## src/rtl/fft_pkg.sv

```systemverilog
// Shared fixed-point definitions for the FFT datapath: word geometry, Q-format
// constants, the complex sample type and the saturate/truncate helpers.
package fft_pkg;

  localparam int unsigned WORD_SIZE = 16;
  localparam int unsigned FRACTION  = 8;

  localparam logic [WORD_SIZE-1:0] ONE = WORD_SIZE'(1) << FRACTION;
  localparam logic [WORD_SIZE-1:0] MAX = {1'b0, {(WORD_SIZE-1){1'b1}}};
  localparam logic [WORD_SIZE-1:0] MIN = {1'b1, {(WORD_SIZE-1){1'b0}}};

  typedef struct packed {
    logic signed [WORD_SIZE-1:0] re;
    logic signed [WORD_SIZE-1:0] im;
  } cplx_t;

  // True when v is representable as a w-bit two's complement value.
  function automatic logic fits_signed(input logic signed [63:0] v,
                                       input int unsigned         w);
    logic signed [63:0] lim;
    lim = 64'sd1 <<< (w - 1);
    return (v < lim) && (v >= -lim);
  endfunction

  // Clamp v to the w-bit two's complement range.
  function automatic logic signed [63:0] sat_signed(input logic signed [63:0] v,
                                                    input int unsigned         w);
    logic signed [63:0] lim;
    lim = 64'sd1 <<< (w - 1);
    if (v >= lim) begin
      return lim - 64'sd1;
    end
    if (v < -lim) begin
      return -lim;
    end
    return v;
  endfunction

  // Drop f fractional bits with floor rounding (arithmetic shift).
  function automatic logic signed [63:0] trunc_frac(input logic signed [63:0] v,
                                                    input int unsigned         f);
    return v >>> f;
  endfunction

endpackage

```

## src/rtl/fx_cmul.sv

```systemverilog
// Three-stage pipelined fixed-point complex multiply T = B * W.
//   S1: operand registers, S2: four partial products, S3: sums, truncation
//   and saturation.
// Ports:
//   i_clk, i_rst          clock, async active-high reset
//   i_valid               operands present
//   i_br/i_bi, i_wr/i_wi  operand B and twiddle W
//   o_valid               valid aligned with o_tr/o_ti
//   o_tr, o_ti            truncated/saturated product
//   o_ovf_evt             product saturated (not qualified by valid)
module fx_cmul
  import fft_pkg::*;
#(
  parameter int unsigned WORD_SIZE = fft_pkg::WORD_SIZE,
  parameter int unsigned FRACTION  = fft_pkg::FRACTION
) (
  input  logic                 i_clk,
  input  logic                 i_rst,
  input  logic                 i_valid,
  input  logic [WORD_SIZE-1:0] i_br,
  input  logic [WORD_SIZE-1:0] i_bi,
  input  logic [WORD_SIZE-1:0] i_wr,
  input  logic [WORD_SIZE-1:0] i_wi,
  output logic                 o_valid,
  output logic [WORD_SIZE-1:0] o_tr,
  output logic [WORD_SIZE-1:0] o_ti,
  output logic                 o_ovf_evt
);

  localparam int unsigned PW = 2 * WORD_SIZE;
  localparam int unsigned SW = PW + 1;

  logic                        v1_q, v2_q, v3_q;
  logic signed [WORD_SIZE-1:0] br_q, bi_q, wr_q, wi_q;
  logic signed [PW-1:0]        p_rr_d, p_ii_d, p_ri_d, p_ir_d;
  logic signed [PW-1:0]        p_rr_q, p_ii_q, p_ri_q, p_ir_q;
  logic signed [SW-1:0]        pr_c, pi_c;
  logic signed [63:0]          pr_s_c, pi_s_c;
  logic signed [WORD_SIZE-1:0] tr_d, ti_d, tr_q, ti_q;
  logic                        ovf_d, ovf_q;

  // S1: operand capture.
  always_ff @(posedge i_clk or posedge i_rst) begin
    if (i_rst) begin
      v1_q <= 1'b0;
      br_q <= '0;
      bi_q <= '0;
      wr_q <= '0;
      wi_q <= '0;
    end else begin
      v1_q <= i_valid;
      br_q <= i_br;
      bi_q <= i_bi;
      wr_q <= i_wr;
      wi_q <= i_wi;
    end
  end

  // S2: full-width signed partial products.
  always_comb begin
    p_rr_d = PW'(br_q) * PW'(wr_q);
    p_ii_d = PW'(bi_q) * PW'(wi_q);
    p_ri_d = PW'(br_q) * PW'(wi_q);
    p_ir_d = PW'(bi_q) * PW'(wr_q);
  end

  always_ff @(posedge i_clk or posedge i_rst) begin
    if (i_rst) begin
      v2_q   <= 1'b0;
      p_rr_q <= '0;
      p_ii_q <= '0;
      p_ri_q <= '0;
      p_ir_q <= '0;
    end else begin
      v2_q   <= v1_q;
      p_rr_q <= p_rr_d;
      p_ii_q <= p_ii_d;
      p_ri_q <= p_ri_d;
      p_ir_q <= p_ir_d;
    end
  end

  // S3: one extra bit for the sums, then floor-truncate and clamp.
  always_comb begin
    pr_c   = SW'(p_rr_q) - SW'(p_ii_q);
    pi_c   = SW'(p_ri_q) + SW'(p_ir_q);
    pr_s_c = trunc_frac(64'(pr_c), FRACTION);
    pi_s_c = trunc_frac(64'(pi_c), FRACTION);
    tr_d   = WORD_SIZE'(sat_signed(pr_s_c, WORD_SIZE));
    ti_d   = WORD_SIZE'(sat_signed(pi_s_c, WORD_SIZE));
    ovf_d  = !fits_signed(pr_s_c, WORD_SIZE) || !fits_signed(pi_s_c, WORD_SIZE);
  end

  always_ff @(posedge i_clk or posedge i_rst) begin
    if (i_rst) begin
      v3_q  <= 1'b0;
      tr_q  <= '0;
      ti_q  <= '0;
      ovf_q <= 1'b0;
    end else begin
      v3_q  <= v2_q;
      tr_q  <= tr_d;
      ti_q  <= ti_d;
      ovf_q <= ovf_d;
    end
  end

  assign o_valid   = v3_q;
  assign o_tr      = tr_q;
  assign o_ti      = ti_q;
  assign o_ovf_evt = ovf_q;

endmodule

```

## src/rtl/fft_butterfly.sv

```systemverilog
// Four-stage pipelined radix-2 DIT butterfly: X = A + B*W, Y = A - B*W.
// S1-S3 live in fx_cmul; A travels alongside in a matching delay line and
// S4 forms the sum/difference with optional 1/2 scaling or saturation.
// Ports:
//   i_clk, i_rst            clock, async active-high reset
//   i_valid                 operand set present
//   i_ar/i_ai, i_br/i_bi    operands A and B
//   i_wr/i_wi               twiddle W
//   i_ovf_clr               synchronous clear of o_ovf (a new event wins)
//   o_valid                 result present on o_x*/o_y*
//   o_xr/o_xi, o_yr/o_yi    butterfly outputs
//   o_ovf                   sticky saturation flag
module fft_butterfly
  import fft_pkg::*;
#(
  parameter int unsigned WORD_SIZE = fft_pkg::WORD_SIZE,
  parameter int unsigned FRACTION  = fft_pkg::FRACTION,
  parameter bit          SCALE     = 1'b1
) (
  input  logic                 i_clk,
  input  logic                 i_rst,
  input  logic                 i_valid,
  input  logic [WORD_SIZE-1:0] i_ar,
  input  logic [WORD_SIZE-1:0] i_ai,
  input  logic [WORD_SIZE-1:0] i_br,
  input  logic [WORD_SIZE-1:0] i_bi,
  input  logic [WORD_SIZE-1:0] i_wr,
  input  logic [WORD_SIZE-1:0] i_wi,
  input  logic                 i_ovf_clr,
  output logic                 o_valid,
  output logic [WORD_SIZE-1:0] o_xr,
  output logic [WORD_SIZE-1:0] o_xi,
  output logic [WORD_SIZE-1:0] o_yr,
  output logic [WORD_SIZE-1:0] o_yi,
  output logic                 o_ovf
);

  localparam int unsigned EW = WORD_SIZE + 1;

  logic                        v3_c, s3_evt_c;
  logic [WORD_SIZE-1:0]        tr_c, ti_c;
  logic signed [WORD_SIZE-1:0] ar1_q, ai1_q, ar2_q, ai2_q, ar3_q, ai3_q;
  logic signed [EW-1:0]        sxr_c, sxi_c, syr_c, syi_c;
  logic                        clip_c;
  logic [WORD_SIZE-1:0]        xr_d, xi_d, yr_d, yi_d;
  logic [WORD_SIZE-1:0]        xr_q, xi_q, yr_q, yi_q;
  logic                        valid_q;
  logic                        ovf_d, ovf_q;

  fx_cmul #(
    .WORD_SIZE (WORD_SIZE),
    .FRACTION  (FRACTION)
  ) u_cmul (
    .i_clk     (i_clk),
    .i_rst     (i_rst),
    .i_valid   (i_valid),
    .i_br      (i_br),
    .i_bi      (i_bi),
    .i_wr      (i_wr),
    .i_wi      (i_wi),
    .o_valid   (v3_c),
    .o_tr      (tr_c),
    .o_ti      (ti_c),
    .o_ovf_evt (s3_evt_c)
  );

  // A delay line, aligned with the product leaving S3.
  always_ff @(posedge i_clk or posedge i_rst) begin
    if (i_rst) begin
      ar1_q <= '0;
      ai1_q <= '0;
      ar2_q <= '0;
      ai2_q <= '0;
      ar3_q <= '0;
      ai3_q <= '0;
    end else begin
      ar1_q <= i_ar;
      ai1_q <= i_ai;
      ar2_q <= ar1_q;
      ai2_q <= ai1_q;
      ar3_q <= ar2_q;
      ai3_q <= ai2_q;
    end
  end

  // S4: add/sub on one guard bit, then halve or clamp.
  always_comb begin
    sxr_c  = EW'(ar3_q) + EW'($signed(tr_c));
    sxi_c  = EW'(ai3_q) + EW'($signed(ti_c));
    syr_c  = EW'(ar3_q) - EW'($signed(tr_c));
    syi_c  = EW'(ai3_q) - EW'($signed(ti_c));
    xr_d   = sxr_c[EW-1:1];
    xi_d   = sxi_c[EW-1:1];
    yr_d   = syr_c[EW-1:1];
    yi_d   = syi_c[EW-1:1];
    clip_c = 1'b0;
    if (!SCALE) begin
      xr_d   = WORD_SIZE'(sat_signed(64'(sxr_c), WORD_SIZE));
      xi_d   = WORD_SIZE'(sat_signed(64'(sxi_c), WORD_SIZE));
      yr_d   = WORD_SIZE'(sat_signed(64'(syr_c), WORD_SIZE));
      yi_d   = WORD_SIZE'(sat_signed(64'(syi_c), WORD_SIZE));
      clip_c = !fits_signed(64'(sxr_c), WORD_SIZE) || !fits_signed(64'(sxi_c), WORD_SIZE) ||
               !fits_signed(64'(syr_c), WORD_SIZE) || !fits_signed(64'(syi_c), WORD_SIZE);
    end
  end

  // Sticky overflow: the S3 event is already one stage late, so both event
  // sources qualify with the S3 valid and land with the result's o_valid.
  always_comb begin
    ovf_d = ovf_q;
    if (i_ovf_clr) begin
      ovf_d = 1'b0;
    end
    if (v3_c && (s3_evt_c || clip_c)) begin
      ovf_d = 1'b1;
    end
  end

  always_ff @(posedge i_clk or posedge i_rst) begin
    if (i_rst) begin
      valid_q <= 1'b0;
      xr_q    <= '0;
      xi_q    <= '0;
      yr_q    <= '0;
      yi_q    <= '0;
      ovf_q   <= 1'b0;
    end else begin
      valid_q <= v3_c;
      xr_q    <= xr_d;
      xi_q    <= xi_d;
      yr_q    <= yr_d;
      yi_q    <= yi_d;
      ovf_q   <= ovf_d;
    end
  end

  assign o_valid = valid_q;
  assign o_xr    = xr_q;
  assign o_xi    = xi_q;
  assign o_yr    = yr_q;
  assign o_yi    = yi_q;
  assign o_ovf   = ovf_q;

endmodule

```

## config.mk

```make
export PLATFORM = asap7
export DESIGN_NAME = fft_butterfly
export DESIGN_NICKNAME = d
export VERILOG_FILES = /design/src/rtl/fft_pkg.sv /design/src/rtl/fx_cmul.sv /design/src/rtl/fft_butterfly.sv
export SDC_FILE = /design/constraint.sdc
export NUM_CORES = 2
export LEC_CHECK = 0
export BUFFER_PORTS_ARGS = -buffer_cell BUFx4_ASAP7_75t_R
export CORE_ASPECT_RATIO = 0.5
export CORE_MARGIN = 1
export CORE_UTILIZATION = 59
export CORNER = TC
export CTS_BUF_LIST = BUFx8_ASAP7_75t_R
export DETAILED_ROUTE_END_ITERATION = 10
export PLACE_DENSITY = 0.78
export SLEW_MARGIN = 20
export SYNTH_ARGS = -nofsm -noshare
export SYNTH_HDL_FRONTEND = slang
export SYNTH_SLANG_ARGS = --single-unit
```

## constraint.sdc

```tcl
# times in ps, capacitances in fF
create_clock -name i_clk -period 1350 [get_ports i_clk]
set_clock_uncertainty 5 [all_clocks]
set_input_delay 337.5 -clock i_clk [delete_from_list [all_inputs] [get_ports i_clk]]
set_output_delay 337.5 -clock i_clk [all_outputs]
set_load 5 [all_outputs]
```

## asap7_excerpts/config.mk

```make
# Some lines of asap7/config.mk
# The design's config.mk overrides what is set with ?=.
export DONT_USE_CELLS          = *x1p*_ASAP7* *xp*_ASAP7*
export DONT_USE_CELLS          += SDF* ICG*
export IO_PLACER_H             ?= M4
export IO_PLACER_V             ?= M5
export MIN_ROUTING_LAYER       ?= M2
export MIN_CLK_ROUTING_LAYER   ?= M4
export MAX_ROUTING_LAYER       ?= M7
```

## asap7_excerpts/tech.lef

```lef
# Some lines of asap7/lef/asap7_tech_1x_201209.lef
LAYER M2
  TYPE ROUTING ;
  DIRECTION HORIZONTAL ;
  WIDTH 0.018 ;
  PITCH 0.045 0.036 ;
END M2
LAYER M3
  TYPE ROUTING ;
  DIRECTION VERTICAL ;
  PITCH 0.036 ;
  WIDTH 0.018 ;
END M3
LAYER M4
  TYPE ROUTING ;
  DIRECTION HORIZONTAL ;
  PITCH 0.048 ;
  WIDTH 0.024 ;
END M4
LAYER M5
  TYPE ROUTING ;
  DIRECTION VERTICAL ;
  PITCH 0.048 ;
  WIDTH 0.024 ;
END M5
LAYER M6
  TYPE ROUTING ;
  DIRECTION HORIZONTAL ;
  PITCH 0.064 ;
  WIDTH 0.032 ;
END M6
LAYER M7
  TYPE ROUTING ;
  DIRECTION VERTICAL ;
  PITCH 0.064 ;
  WIDTH 0.032 ;
  TYPE ROUTING ;
  DIRECTION VERTICAL ;
END M7
# Some lines of asap7/lef/asap7sc7p5t_28_R_1x_220121a.lef
SITE asap7sc7p5t
  CLASS CORE ;
  SIZE 0.054 BY 0.270 ;
END asap7sc7p5t
```

## asap7_excerpts/setRC.tcl

```tcl
# Some lines of asap7/setRC.tcl
# kohm/um and fF/um, for estimates until the routed wires are extracted.
set_layer_rc -layer M2 -resistance 4.62311E-02 -capacitance 1.84542E-01
set_layer_rc -layer M3 -resistance 3.63251E-02 -capacitance 1.53955E-01
set_layer_rc -layer M4 -resistance 2.03083E-02 -capacitance 1.89434E-01
set_layer_rc -layer M5 -resistance 1.93005E-02 -capacitance 1.71593E-01
set_layer_rc -layer M6 -resistance 1.18619E-02 -capacitance 1.76146E-01
set_layer_rc -layer M7 -resistance 1.25311E-02 -capacitance 1.47030E-01
set_wire_rc -signal -resistance 3.23151E-02 -capacitance 1.73323E-01
set_wire_rc -clock -resistance 5.13971E-02 -capacitance 1.44549E-01
```

## asap7_excerpts/cells.lib

```liberty
/* Excerpt of the cell library that the flow read, with its values unchanged. Cells: for some kinds
   of gate, the type with the most total area after synthesis. Some cells of the worst setup path
   after layout are included. Some of that path's arcs have their delay table, with only the index
   points near the path's slews and loads. Of an arc's conditions, only those that set its delay on
   the path are kept. Units and nominal conditions, the same in each file, are given once.
   Everything else is left out. */
/* asap7/lib/NLDM/asap7sc7p5t_AO_RVT_TT_nldm_211120.lib.gz */
library (asap7sc7p5t_AO_RVT_TT_nldm_211120) {
  delay_model : table_lookup;
  capacitive_load_unit (1,ff);
  leakage_power_unit : "1pW";
  time_unit : "1ps";
  voltage_unit : "1V";
  nom_temperature : 25;
  nom_voltage : 0.7;
  operating_conditions (PVT_0P7V_25C) {
    process : 1;
    temperature : 25;
    voltage : 0.7;
  }
  lu_table_template (delay_template_7x7_x1) {
    variable_1 : input_net_transition;
    variable_2 : total_output_net_capacitance;
  }
  cell (AO221x1_ASAP7_75t_R) {
    area : 0.1458;
    pin (Y) {
      direction : output;
      function : "(A1 * A2) + (B1 * B2) + (C)";
      max_capacitance : 46.08;
      timing () {
        related_pin : "B2";
        timing_sense : positive_unate;
        timing_type : combinational;
        when : "(A1 * !A2 * B1 * !C)";
        cell_fall (delay_template_7x7_x1) {
          index_1 ("10, 20");
          index_2 ("0.72, 1.44, 2.88");
          values ( \
            "28.7274, 32.323, 38.2752", \
            "31.5795, 35.1808, 41.1322" \
          );
        }
      }
    }
    pin (A1) {
      direction : input;
      capacitance : 0.47191;
    }
    pin (A2) {
      direction : input;
      capacitance : 0.437606;
    }
    pin (B1) {
      direction : input;
      capacitance : 0.517836;
    }
    pin (B2) {
      direction : input;
      capacitance : 0.484954;
    }
    pin (C) {
      direction : input;
      capacitance : 0.481658;
    }
  }
}
/* asap7/lib/NLDM/asap7sc7p5t_INVBUF_RVT_TT_nldm_220122.lib.gz */
library (asap7sc7p5t_INVBUF_RVT_TT_nldm_211120) {
  lu_table_template (delay_template_7x7_x1) {
    variable_1 : input_net_transition;
    variable_2 : total_output_net_capacitance;
  }
  cell (INVx1_ASAP7_75t_R) {
    area : 0.04374;
    leakage_power () {
      value : 51.1588;
    }
    pin (Y) {
      direction : output;
      function : "!A";
      max_capacitance : 46.08;
      timing () {
        related_pin : "A";
        timing_sense : negative_unate;
        timing_type : combinational;
        cell_rise (delay_template_7x7_x1) {
          index_1 ("20, 40, 80, 160");
          index_2 ("1.44, 2.88, 5.76, 11.52, 23.04");
          values ( \
            "15.2686, 21.1646, 32.4575, 55.0418, 100.506", \
            "20.6986, 28.2361, 39.9619, 62.513, 107.798", \
            "28.1233, 38.7407, 54.3196, 77.9532, 123.03", \
            "38.3047, 53.061, 74.7708, 106.1, 154.007" \
          );
        }
      }
    }
    pin (A) {
      direction : input;
      capacitance : 0.619928;
    }
  }
}
/* asap7/lib/NLDM/asap7sc7p5t_OA_RVT_TT_nldm_211120.lib.gz */
library (asap7sc7p5t_OA_RVT_TT_nldm_211120) {
  lu_table_template (delay_template_7x7_x1) {
    variable_1 : input_net_transition;
    variable_2 : total_output_net_capacitance;
  }
  cell (OA211x2_ASAP7_75t_R) {
    area : 0.11664;
    pin (Y) {
      direction : output;
      function : "(A1 * B * C) + (A2 * B * C)";
      max_capacitance : 92.16;
      timing () {
        related_pin : "B";
        timing_sense : positive_unate;
        timing_type : combinational;
        when : "(A1 * A2 * C)";
        cell_fall (delay_template_7x7_x1) {
          index_1 ("5, 10, 20");
          index_2 ("1.44, 2.88");
          values ( \
            "35.09, 39.0991", \
            "36.8354, 40.8781", \
            "40.1358, 44.159" \
          );
        }
      }
    }
    pin (A1) {
      direction : input;
      capacitance : 0.488092;
    }
    pin (A2) {
      direction : input;
      capacitance : 0.516908;
    }
    pin (B) {
      direction : input;
      capacitance : 0.393812;
    }
    pin (C) {
      direction : input;
      capacitance : 0.404454;
    }
  }
}
/* asap7/lib/NLDM/asap7sc7p5t_SEQ_RVT_TT_nldm_220123.lib */
library (asap7sc7p5t_SEQ_RVT_TT_nldm_220123) {
  cell (DFFASRHQNx1_ASAP7_75t_R) {
    area : 0.37908;
    leakage_power () {
      value : 288.555;
    }
    pin (QN) {
      direction : output;
      function : "IQN";
      max_capacitance : 46.08;
    }
    pin (CLK) {
      direction : input;
      capacitance : 0.462899;
    }
    pin (D) {
      direction : input;
      capacitance : 0.561679;
    }
    pin (RESETN) {
      direction : input;
      capacitance : 0.73979;
    }
    pin (SETN) {
      direction : input;
      capacitance : 1.07945;
    }
    ff (IQN,IQNN) {
      clear : "!SETN";
      clocked_on : "CLK";
      next_state : "!D";
      preset : "!RESETN";
    }
  }
}
/* asap7/lib/NLDM/asap7sc7p5t_SIMPLE_RVT_TT_nldm_211120.lib.gz */
library (asap7sc7p5t_SIMPLE_RVT_TT_nldm_211120) {
  lu_table_template (delay_template_7x7_x1) {
    variable_1 : input_net_transition;
    variable_2 : total_output_net_capacitance;
  }
  cell (AND2x2_ASAP7_75t_R) {
    area : 0.08748;
    pin (Y) {
      direction : output;
      function : "(A * B)";
      max_capacitance : 92.16;
      timing () {
        related_pin : "B";
        timing_sense : positive_unate;
        timing_type : combinational;
        cell_rise (delay_template_7x7_x1) {
          index_1 ("160, 320");
          index_2 ("1.44, 2.88");
          values ( \
            "44.7857, 48.6958", \
            "55.5272, 59.9823" \
          );
        }
      }
    }
    pin (A) {
      direction : input;
      capacitance : 0.483326;
    }
    pin (B) {
      direction : input;
      capacitance : 0.526322;
    }
  }
  cell (FAx1_ASAP7_75t_R) {
    area : 0.20412;
    leakage_power () {
      value : 212.189;
    }
    pin (CON) {
      direction : output;
      function : "(!A * !B) + (!A * !CI) + (!B * !CI)";
      max_capacitance : 46.08;
    }
    pin (SN) {
      direction : output;
      function : "(A * B * !CI) + (A * !B * CI) + (!A * B * CI) + (!A * !B * !CI)";
      max_capacitance : 46.08;
      timing () {
        related_pin : "B";
        timing_sense : non_unate;
        timing_type : combinational;
        cell_fall (delay_template_7x7_x1) {
          index_1 ("10, 20, 40");
          index_2 ("0.72, 1.44");
          values ( \
            "38.1933, 51.9429", \
            "41.1513, 55.1038", \
            "47.3629, 61.1132" \
          );
        }
      }
    }
    pin (A) {
      direction : input;
      capacitance : 1.82696;
    }
    pin (B) {
      direction : input;
      capacitance : 1.99671;
    }
    pin (CI) {
      direction : input;
      capacitance : 1.49446;
    }
  }
  cell (NOR2x1_ASAP7_75t_R) {
    area : 0.08748;
    leakage_power () {
      value : 82.0628;
    }
    pin (Y) {
      direction : output;
      function : "(!A * !B)";
      max_capacitance : 46.08;
    }
    pin (A) {
      direction : input;
      capacitance : 1.00136;
    }
    pin (B) {
      direction : input;
      capacitance : 1.01718;
    }
  }
}
```

Yosys cells after proc, flatten, opt, wreduce, memory -nomap -nowiden --
Index checks and enable logic that the tools add are counted.
Word-level totals: logic and storage cells 67, output and inout port bits 66, register bits after elaboration 390
Operators by class: reduce and logical (&&, ||, !) cells 7, $add $sub $neg 6, muxes and demuxes 16, $lt $le $gt $ge 8, multipliers 4
Operator list (number):
- 16-bit by 16-bit multiplier with 32-bit output | 4
- 16-bit two-way mux | 8
- 25-bit by 16-bit >= comparator with 1-bit output (second input constant) | 2
- 25-bit by 17-bit >= comparator with 1-bit output (second input constant) | 2
- 25-bit by 16-bit < comparator with 1-bit output (second input constant) | 2
- 25-bit by 17-bit < comparator with 1-bit output (second input constant) | 2
- 16-bit by 16-bit adder with 17-bit output | 2
- 16-bit by 16-bit subtractor with 17-bit output | 2
- 32-bit by 32-bit adder with 33-bit output | 1
- 32-bit by 32-bit subtractor with 33-bit output | 1
- 1-bit two-way mux | 8
- 1-bit logical AND | 3
- 1-bit logical NOT | 2
- 2-bit nonzero test | 1
- 1-bit logical OR | 1

Longest topological paths before layout --
word-level depth 6, depth in mapped cells 31, gate-level depth less buffers 28

Cells and area by module --
Synthesis repeated with hierarchy kept, for this count alone.
Second synthesis, totals: cells, all modules 6825, area, all modules 816.713 µm²
By module, submodules not included:
- fx_cmul | instances 1, area each 704.958 µm², cells an instance 6130
- fft_butterfly | instances 1, area each 111.756 µm², cells an instance 695

Worst setup path before layout --
No wires, ideal clock.
path type register -> register, start reg u_cmul.bi_q[0], end reg u_cmul.p_ii_q[30], stages on the path, launching flop included 29, clock period less this slack 1102.6 ps, arrival time 1078.7 ps, data required time 1326.2 ps, path slack 247.4 ps, cell sequence DFFASRHQNx1 BUFx2 BUFx2 BUFx2 BUFx2 NOR2x1 FAx1 INVx1 FAx1 OR3x1 INVx1 FAx1 XOR2x2 FAx1 INVx1 FAx1 MAJx2 MAJx2 OA211x2 OA31x2 OA21x2 AO21x1 OA211x2 OR4x1 MAJx2 MAJx2 MAJx2 MAJx2 XNOR2x2
Between the ends: word-level cells in the longest chain between the ends 1
RTL lines:
- start: declaration | line fx_cmul.sv:34 | logic signed [WORD_SIZE-1:0] br_q, bi_q, wr_q, wi_q;
- start signal: assignment | line fx_cmul.sv:53 | bi_q <= i_bi;
- 16-bit by 16-bit multiplier with 32-bit output | line fx_cmul.sv:62 | p_ii_d = PW'(bi_q) * PW'(wi_q);
- net u_cmul.p_ii_d[30] | line fx_cmul.sv:35 | logic signed [PW-1:0] p_rr_d, p_ii_d, p_ri_d, p_ir_d;
- end signal: assignment | line fx_cmul.sv:77 | p_ii_q <= p_ii_d;
- end: declaration | line fx_cmul.sv:36 | logic signed [PW-1:0] p_rr_q, p_ii_q, p_ri_q, p_ir_q;
The timed path passes the listed nets, and every way through them passes these cells. A chain may end at the register's enable or synchronous reset.

Final worst setup path --
start reg u_cmul.wr_q[15], end reg u_cmul.p_rr_q[30]
Between the ends: word-level cells in the longest chain between the ends 1
RTL lines:
- start: declaration | line fx_cmul.sv:34
- start signal: assignment | line fx_cmul.sv:54 | wr_q <= i_wr;
- 16-bit by 16-bit multiplier with 32-bit output | line fx_cmul.sv:61 | p_rr_d = PW'(br_q) * PW'(wr_q);
- net u_cmul.p_rr_d[30] | line fx_cmul.sv:35
- end signal: assignment | line fx_cmul.sv:76 | p_rr_q <= p_rr_d;
- end: declaration | line fx_cmul.sv:36
The timed path passes the listed nets, and every way through them passes these cells.

Cells and area after synthesis, for the excerpt's cell types --
Instances and area:
- FAx1 | number 961, area of all instances 196.159 µm²
- DFFASRHQNx1 | number 390, area of all instances 147.841 µm²
- NOR2x1 | number 1012, area of all instances 88.530 µm²
- INVx1 | number 1797, area of all instances 78.601 µm²
- AND2x2 | number 175, area of all instances 15.309 µm²
- OA211x2 | number 53, area of all instances 6.182 µm²
- AO221x1 | number 12, area of all instances 1.750 µm²
- types not in the excerpt (40) | number 2220, area of all instances 262.425 µm²
- all cells | number 6620, area of all instances 796.797 µm²

Slew, load and delay along the final worst setup path --
Extracted parasitics: loads include the wires, and delays are computed at the effective capacitance, not at the whole load.
Start of the path: path type register -> register, launch clock arrival 95.7 ps
Arc by arc:
- DFFASRHQNx1 | arc CLK to QN, transitions rise to fall, wire delay to the input 0.0 ps, input slew 15.8 ps, fanout 5, load 9.74 fF, cell delay 98.2 ps
- INVx1 | arc A to Y, transitions fall to rise, wire delay to the input 1.2 ps, input slew 87.3 ps, fanout 16, load 16.48 fF, cell delay 95.3 ps
- AND2x2 | arc B to Y, transitions rise to rise, wire delay to the input 6.7 ps, input slew 166.0 ps, fanout 1, load 1.67 fF, cell delay 45.8 ps
- FAx1 | arc CI to SN, transitions rise to fall, wire delay to the input 0.1 ps, input slew 17.0 ps, fanout 1, load 0.71 fF, cell delay 39.8 ps
- INVx1 | arc A to Y, transitions fall to rise, wire delay to the input 0.1 ps, input slew 28.3 ps, fanout 1, load 2.04 fF, cell delay 20.2 ps
- FAx1 | arc B to SN, transitions rise to fall, wire delay to the input 0.1 ps, input slew 25.0 ps, fanout 1, load 0.72 fF, cell delay 42.7 ps
- INVx1 | arc A to Y, transitions fall to rise, wire delay to the input 0.1 ps, input slew 26.8 ps, fanout 1, load 2.07 fF, cell delay 19.9 ps
- FAx1 | arc B to SN, transitions rise to fall, wire delay to the input 0.1 ps, input slew 24.9 ps, fanout 1, load 0.72 fF, cell delay 42.7 ps
- INVx1 | arc A to Y, transitions fall to rise, wire delay to the input 0.1 ps, input slew 26.9 ps, fanout 1, load 2.09 fF, cell delay 20.0 ps
- FAx1 | arc B to SN, transitions rise to fall, wire delay to the input 0.1 ps, input slew 25.1 ps, fanout 1, load 0.84 fF, cell delay 44.9 ps
- INVx1 | arc A to Y, transitions fall to rise, wire delay to the input 0.1 ps, input slew 29.9 ps, fanout 1, load 2.14 fF, cell delay 21.2 ps
- FAx1 | arc B to SN, transitions rise to fall, wire delay to the input 0.2 ps, input slew 26.3 ps, fanout 1, load 0.67 fF, cell delay 42.1 ps
- [3 not listed]
- OA31x2 | arc B1 to Y, transitions fall to fall, wire delay to the input 0.1 ps, input slew 14.4 ps, fanout 1, load 0.85 fF, cell delay 28.1 ps
- OA31x2 | arc B1 to Y, transitions fall to fall, wire delay to the input 0.1 ps, input slew 11.1 ps, fanout 2, load 1.76 fF, cell delay 29.4 ps
- OA21x2 | arc A1 to Y, transitions fall to fall, wire delay to the input 0.2 ps, input slew 14.7 ps, fanout 2, load 2.20 fF, cell delay 28.0 ps
- OA221x2 | arc C to Y, transitions fall to fall, wire delay to the input 0.3 ps, input slew 14.2 ps, fanout 2, load 2.05 fF, cell delay 29.4 ps
- OA31x2 | arc A2 to Y, transitions fall to fall, wire delay to the input 0.1 ps, input slew 18.1 ps, fanout 1, load 1.68 fF, cell delay 27.6 ps
- MAJx2 | arc C to Y, transitions fall to fall, wire delay to the input 0.3 ps, input slew 14.5 ps, fanout 2, load 2.12 fF, cell delay 31.6 ps
- MAJx2 | arc C to Y, transitions fall to fall, wire delay to the input 0.2 ps, input slew 17.8 ps, fanout 1, load 1.19 fF, cell delay 30.3 ps
- MAJx2 | arc C to Y, transitions fall to fall, wire delay to the input 0.1 ps, input slew 14.7 ps, fanout 2, load 2.04 fF, cell delay 31.5 ps
- MAJx2 | arc C to Y, transitions fall to fall, wire delay to the input 0.2 ps, input slew 16.1 ps, fanout 2, load 1.80 fF, cell delay 31.3 ps
- AO221x1 | arc B2 to Y, transitions fall to fall, wire delay to the input 0.2 ps, input slew 15.6 ps, fanout 1, load 0.48 fF, cell delay 29.1 ps
- OA211x2 | arc B to Y, transitions fall to fall, wire delay to the input 0.0 ps, input slew 11.9 ps, fanout 1, load 0.91 fF, cell delay 36.0 ps
- XNOR2x2 | arc B to Y, transitions fall to rise, wire delay to the input 0.1 ps, input slew 14.4 ps, fanout 1, load 0.61 fF, cell delay 29.2 ps
End of the path: arrival time 1253.8 ps, data required time 1420.7 ps, path slack 166.9 ps

==> run metrics <==
status complete, no violations; die width 54.0 um; post-synth top area cell FAx1; Avg WL per Cell 2.24 um; number of I/O pins 166; Root Buffer BUFx8; total grt overflow 0; total CTS buffers 46; ys flop type DFFASRHQNx1; gpl congestion 0.624; Critical Path AT 1254 ps; Hold Crit Class flop to flop; Async S/R FF share, synth 100%; n_diodes 0; H-Tree Level Count 2; largest net degree at the start of global routing 94; ratio of cells with drive above 1 in the final layout 26.8%; CTS tree done; Worst Setup End Kind flop; RSZ-0062 raised after global routing false; row cnt 95; fill count 6966; IO Port Bufs 165; ANT nets after route 0; Buf+Inv Stages, Crit Path 6; clk sink count 390; Post-Syn Instances 6620; drt drc 0; Slew @ Worst Pin 255 ps; vias in the first global route 48700; DR vias 51300; Mapped Area 797 sq um; Die Ht 28.0 um; crit path max-delay cell type FAx1; DRT Pass-1 Iters 4; Longest Clk Path Bufs 3; CP max stage delay 173 ps; post-CTS sizing 0; Required @ worst endpoint 1421 ps; crit start category flop; starting density of the core 59.9%; max cap viols 0; hold_buf cts 0; drt via density 6.98; Synth top area share 24.6%; die area 1510 sq um; Worst path top cell family by delay adder cells; Layout area overhead 5.39%; worst setup path class flop to flop; Synth Area per Inst 0.120 sq um; Multi-input gate area 548 sq um; Fmax 845 MHz; hold slack final 37.2 ps; first-pass GRT wire length 25900 um; Routed WL 16500 um; Final HPWL DP 13800 um; storage element area 148 sq um; clock transition at the registers of the reported paths 16 ps; final period utilization 87.6%; Tmin final 1183 ps; YS warnings 1; top post-synthesis cells by area FAx1 25%, DFFASRHQNx1 19%, NOR2x1 11%; gr usage total 13.4%; Seq/Total Area, Yosys 18.6%; nets 8091; Hold Violations, Final 0; max-slew violations 0; # setup viols final 0; relative slew slack 20.3%; Clock Latency Late Sink 98 ps; Iter 0 DRT Violations 1513; Fin Setup TNS 0 ps; distinct cell type count after synthesis 47; # Post-CTS Setup Buffers 0; worst-path fanout max 16; Core ar. 1330 sq um; Synth Register Bits 390
stage by stage:
step	setup WS, ps	cells	util, %	instance area [sq um]
3_5_place_dp	180	7266	62.2	828
2_1_floorplan	247	7009	-	814
4_1_cts	177	7349	63.0	839
3_3_place_gp	185	7266	62.2	828
6_report	167	7352	63.1	840
5_1_grt	137	7352	63.1	840
cell usage in the layout (no fill, tap or decap), types with 9 or more instances in the layout:
cell	netlist	final
OA22x2	15	15
AO21x1	126	126
OA211x2	53	53
AND4x1	15	15
OAI22x1	10	10
OA31x2	13	13
AND2x2	175	175
MAJx2	258	258
AO221x1	12	12
FAx1	961	961
BUFx6f	1	18
OR4x1	20	20
OAI21x1	40	40
NOR2x1	1012	1012
OR5x1	13	13
AND3x1	69	69
OA222x2	9	9
BUFx8	0	53
BUFx3	2	87
AOI21x1	15	15
INVx1	1797	1808
BUFx4	0	165
OR2x2	207	207
OR3x1	142	142
AO22x1	13	13
TIEHIx1	1	390
NAND2x1	100	100
XNOR2x2	395	395
DFFASRHQNx1	390	390
OA21x2	139	139
XOR2x2	268	268
Yosys cell counts, drive strengths merged, types with 5 or more instances:
cell / number
AND2: 175
AND3: 69
AND4: 15
AND5: 6
AO21: 127
AO22: 13
AO221: 12
AO31: 5
AO32: 8
AOI21: 15
AOI211: 8
AOI22: 6
BUF: 300
DFFASRHQN: 390
FA: 961
INV: 1797
MAJ: 258
NAND2: 101
NOR2: 1013
OA21: 139
OA211: 53
OA22: 15
OA222: 9
OA31: 13
OAI21: 40
OAI22: 10
OR2: 207
OR3: 142
OR4: 20
OR5: 13
XNOR2: 397
XOR2: 270
metal layers:
metal / vias to the layer above / part of all wire, % / routed length [um] / global-route usage, %
M3: 3935 / 48 / 7840 / 26.0
M2: 29400 / 31 / 5050 / 31.7
M5: 20 / 1.8 / 291 / 1.48
M7: - / 0 / 0 / 0
M1: 17600 / - / - / -
M4: 324 / 20 / 3290 / 6.88
M6: 0 / 0.085 / 14 / 0
cell families (layout without fill, tap and decap cells):
group / count (synthesis) / after routing / share of synthesized area, %
xor+xnor: 667 / 667 / 13.4
buf+inv: 2097 / 2153 / 12.6
simple gates: 1766 / 1766 / 19.6
fa+ha+maj: 1219 / 1219 / 28.9
compound gates: 480 / 480 / 6.94
other cells: 1 / 390 / 0.00549
flops: 390 / 390 / 18.6
final cells by class:
cell class                 count  area share [%]
sequential                   390            17.6
clock buffer                  53            1.10
clock inverter                30           0.278
timing repair buffer         273            3.31
tie                          390            2.03
inverter                    1797            9.37
tap                          287           0.997
multi-input combinational   4132            65.3
worst register-to-register path: stages (launching register included):
cell and delay [ps]:
DFFASRHQNx1 98, INVx1 97, AND2x2 52, FAx1 40, INVx1 20, FAx1 43, INVx1 20, FAx1 43
INVx1 20, FAx1 45, INVx1 21, FAx1 42, INVx1 20, FAx1 173, OA22x2 60, OA31x2 28
OA31x2 30, OA21x2 28, OA221x2 30, OA31x2 28, MAJx2 32, MAJx2 31, MAJx2 32, MAJx2 32
AO221x1 29, OA211x2 36, XNOR2x2 29
registers in the layout, indices dropped and copies added (netlist names), 32 cells and up:
register,count
u_cmul.p_ii_q,32
u_cmul.p_ir_q,32
u_cmul.p_ri_q,32
u_cmul.p_rr_q,32
final timing paths:
check	startpoint	endpoint	slack (ps)	cells after the start
min in group asynchronous	i_rst	o_valid	249	2
worst min-delay path	ai1_q[2]	ai2_q[2]	37	1
max in group asynchronous	i_rst	u_cmul.bi_q[3]	834	4
worst min register to register	ai1_q[2]	ai2_q[2]	37	1
worst max-delay path	u_cmul.wr_q[15]	u_cmul.p_rr_q[30]	167	26
worst max register to register	u_cmul.wr_q[15]	u_cmul.p_rr_q[30]	167	26
Power is left out: the tool's default activity adds up to more than one toggle a clock period on the data nets, which glitch-free logic cannot reach.
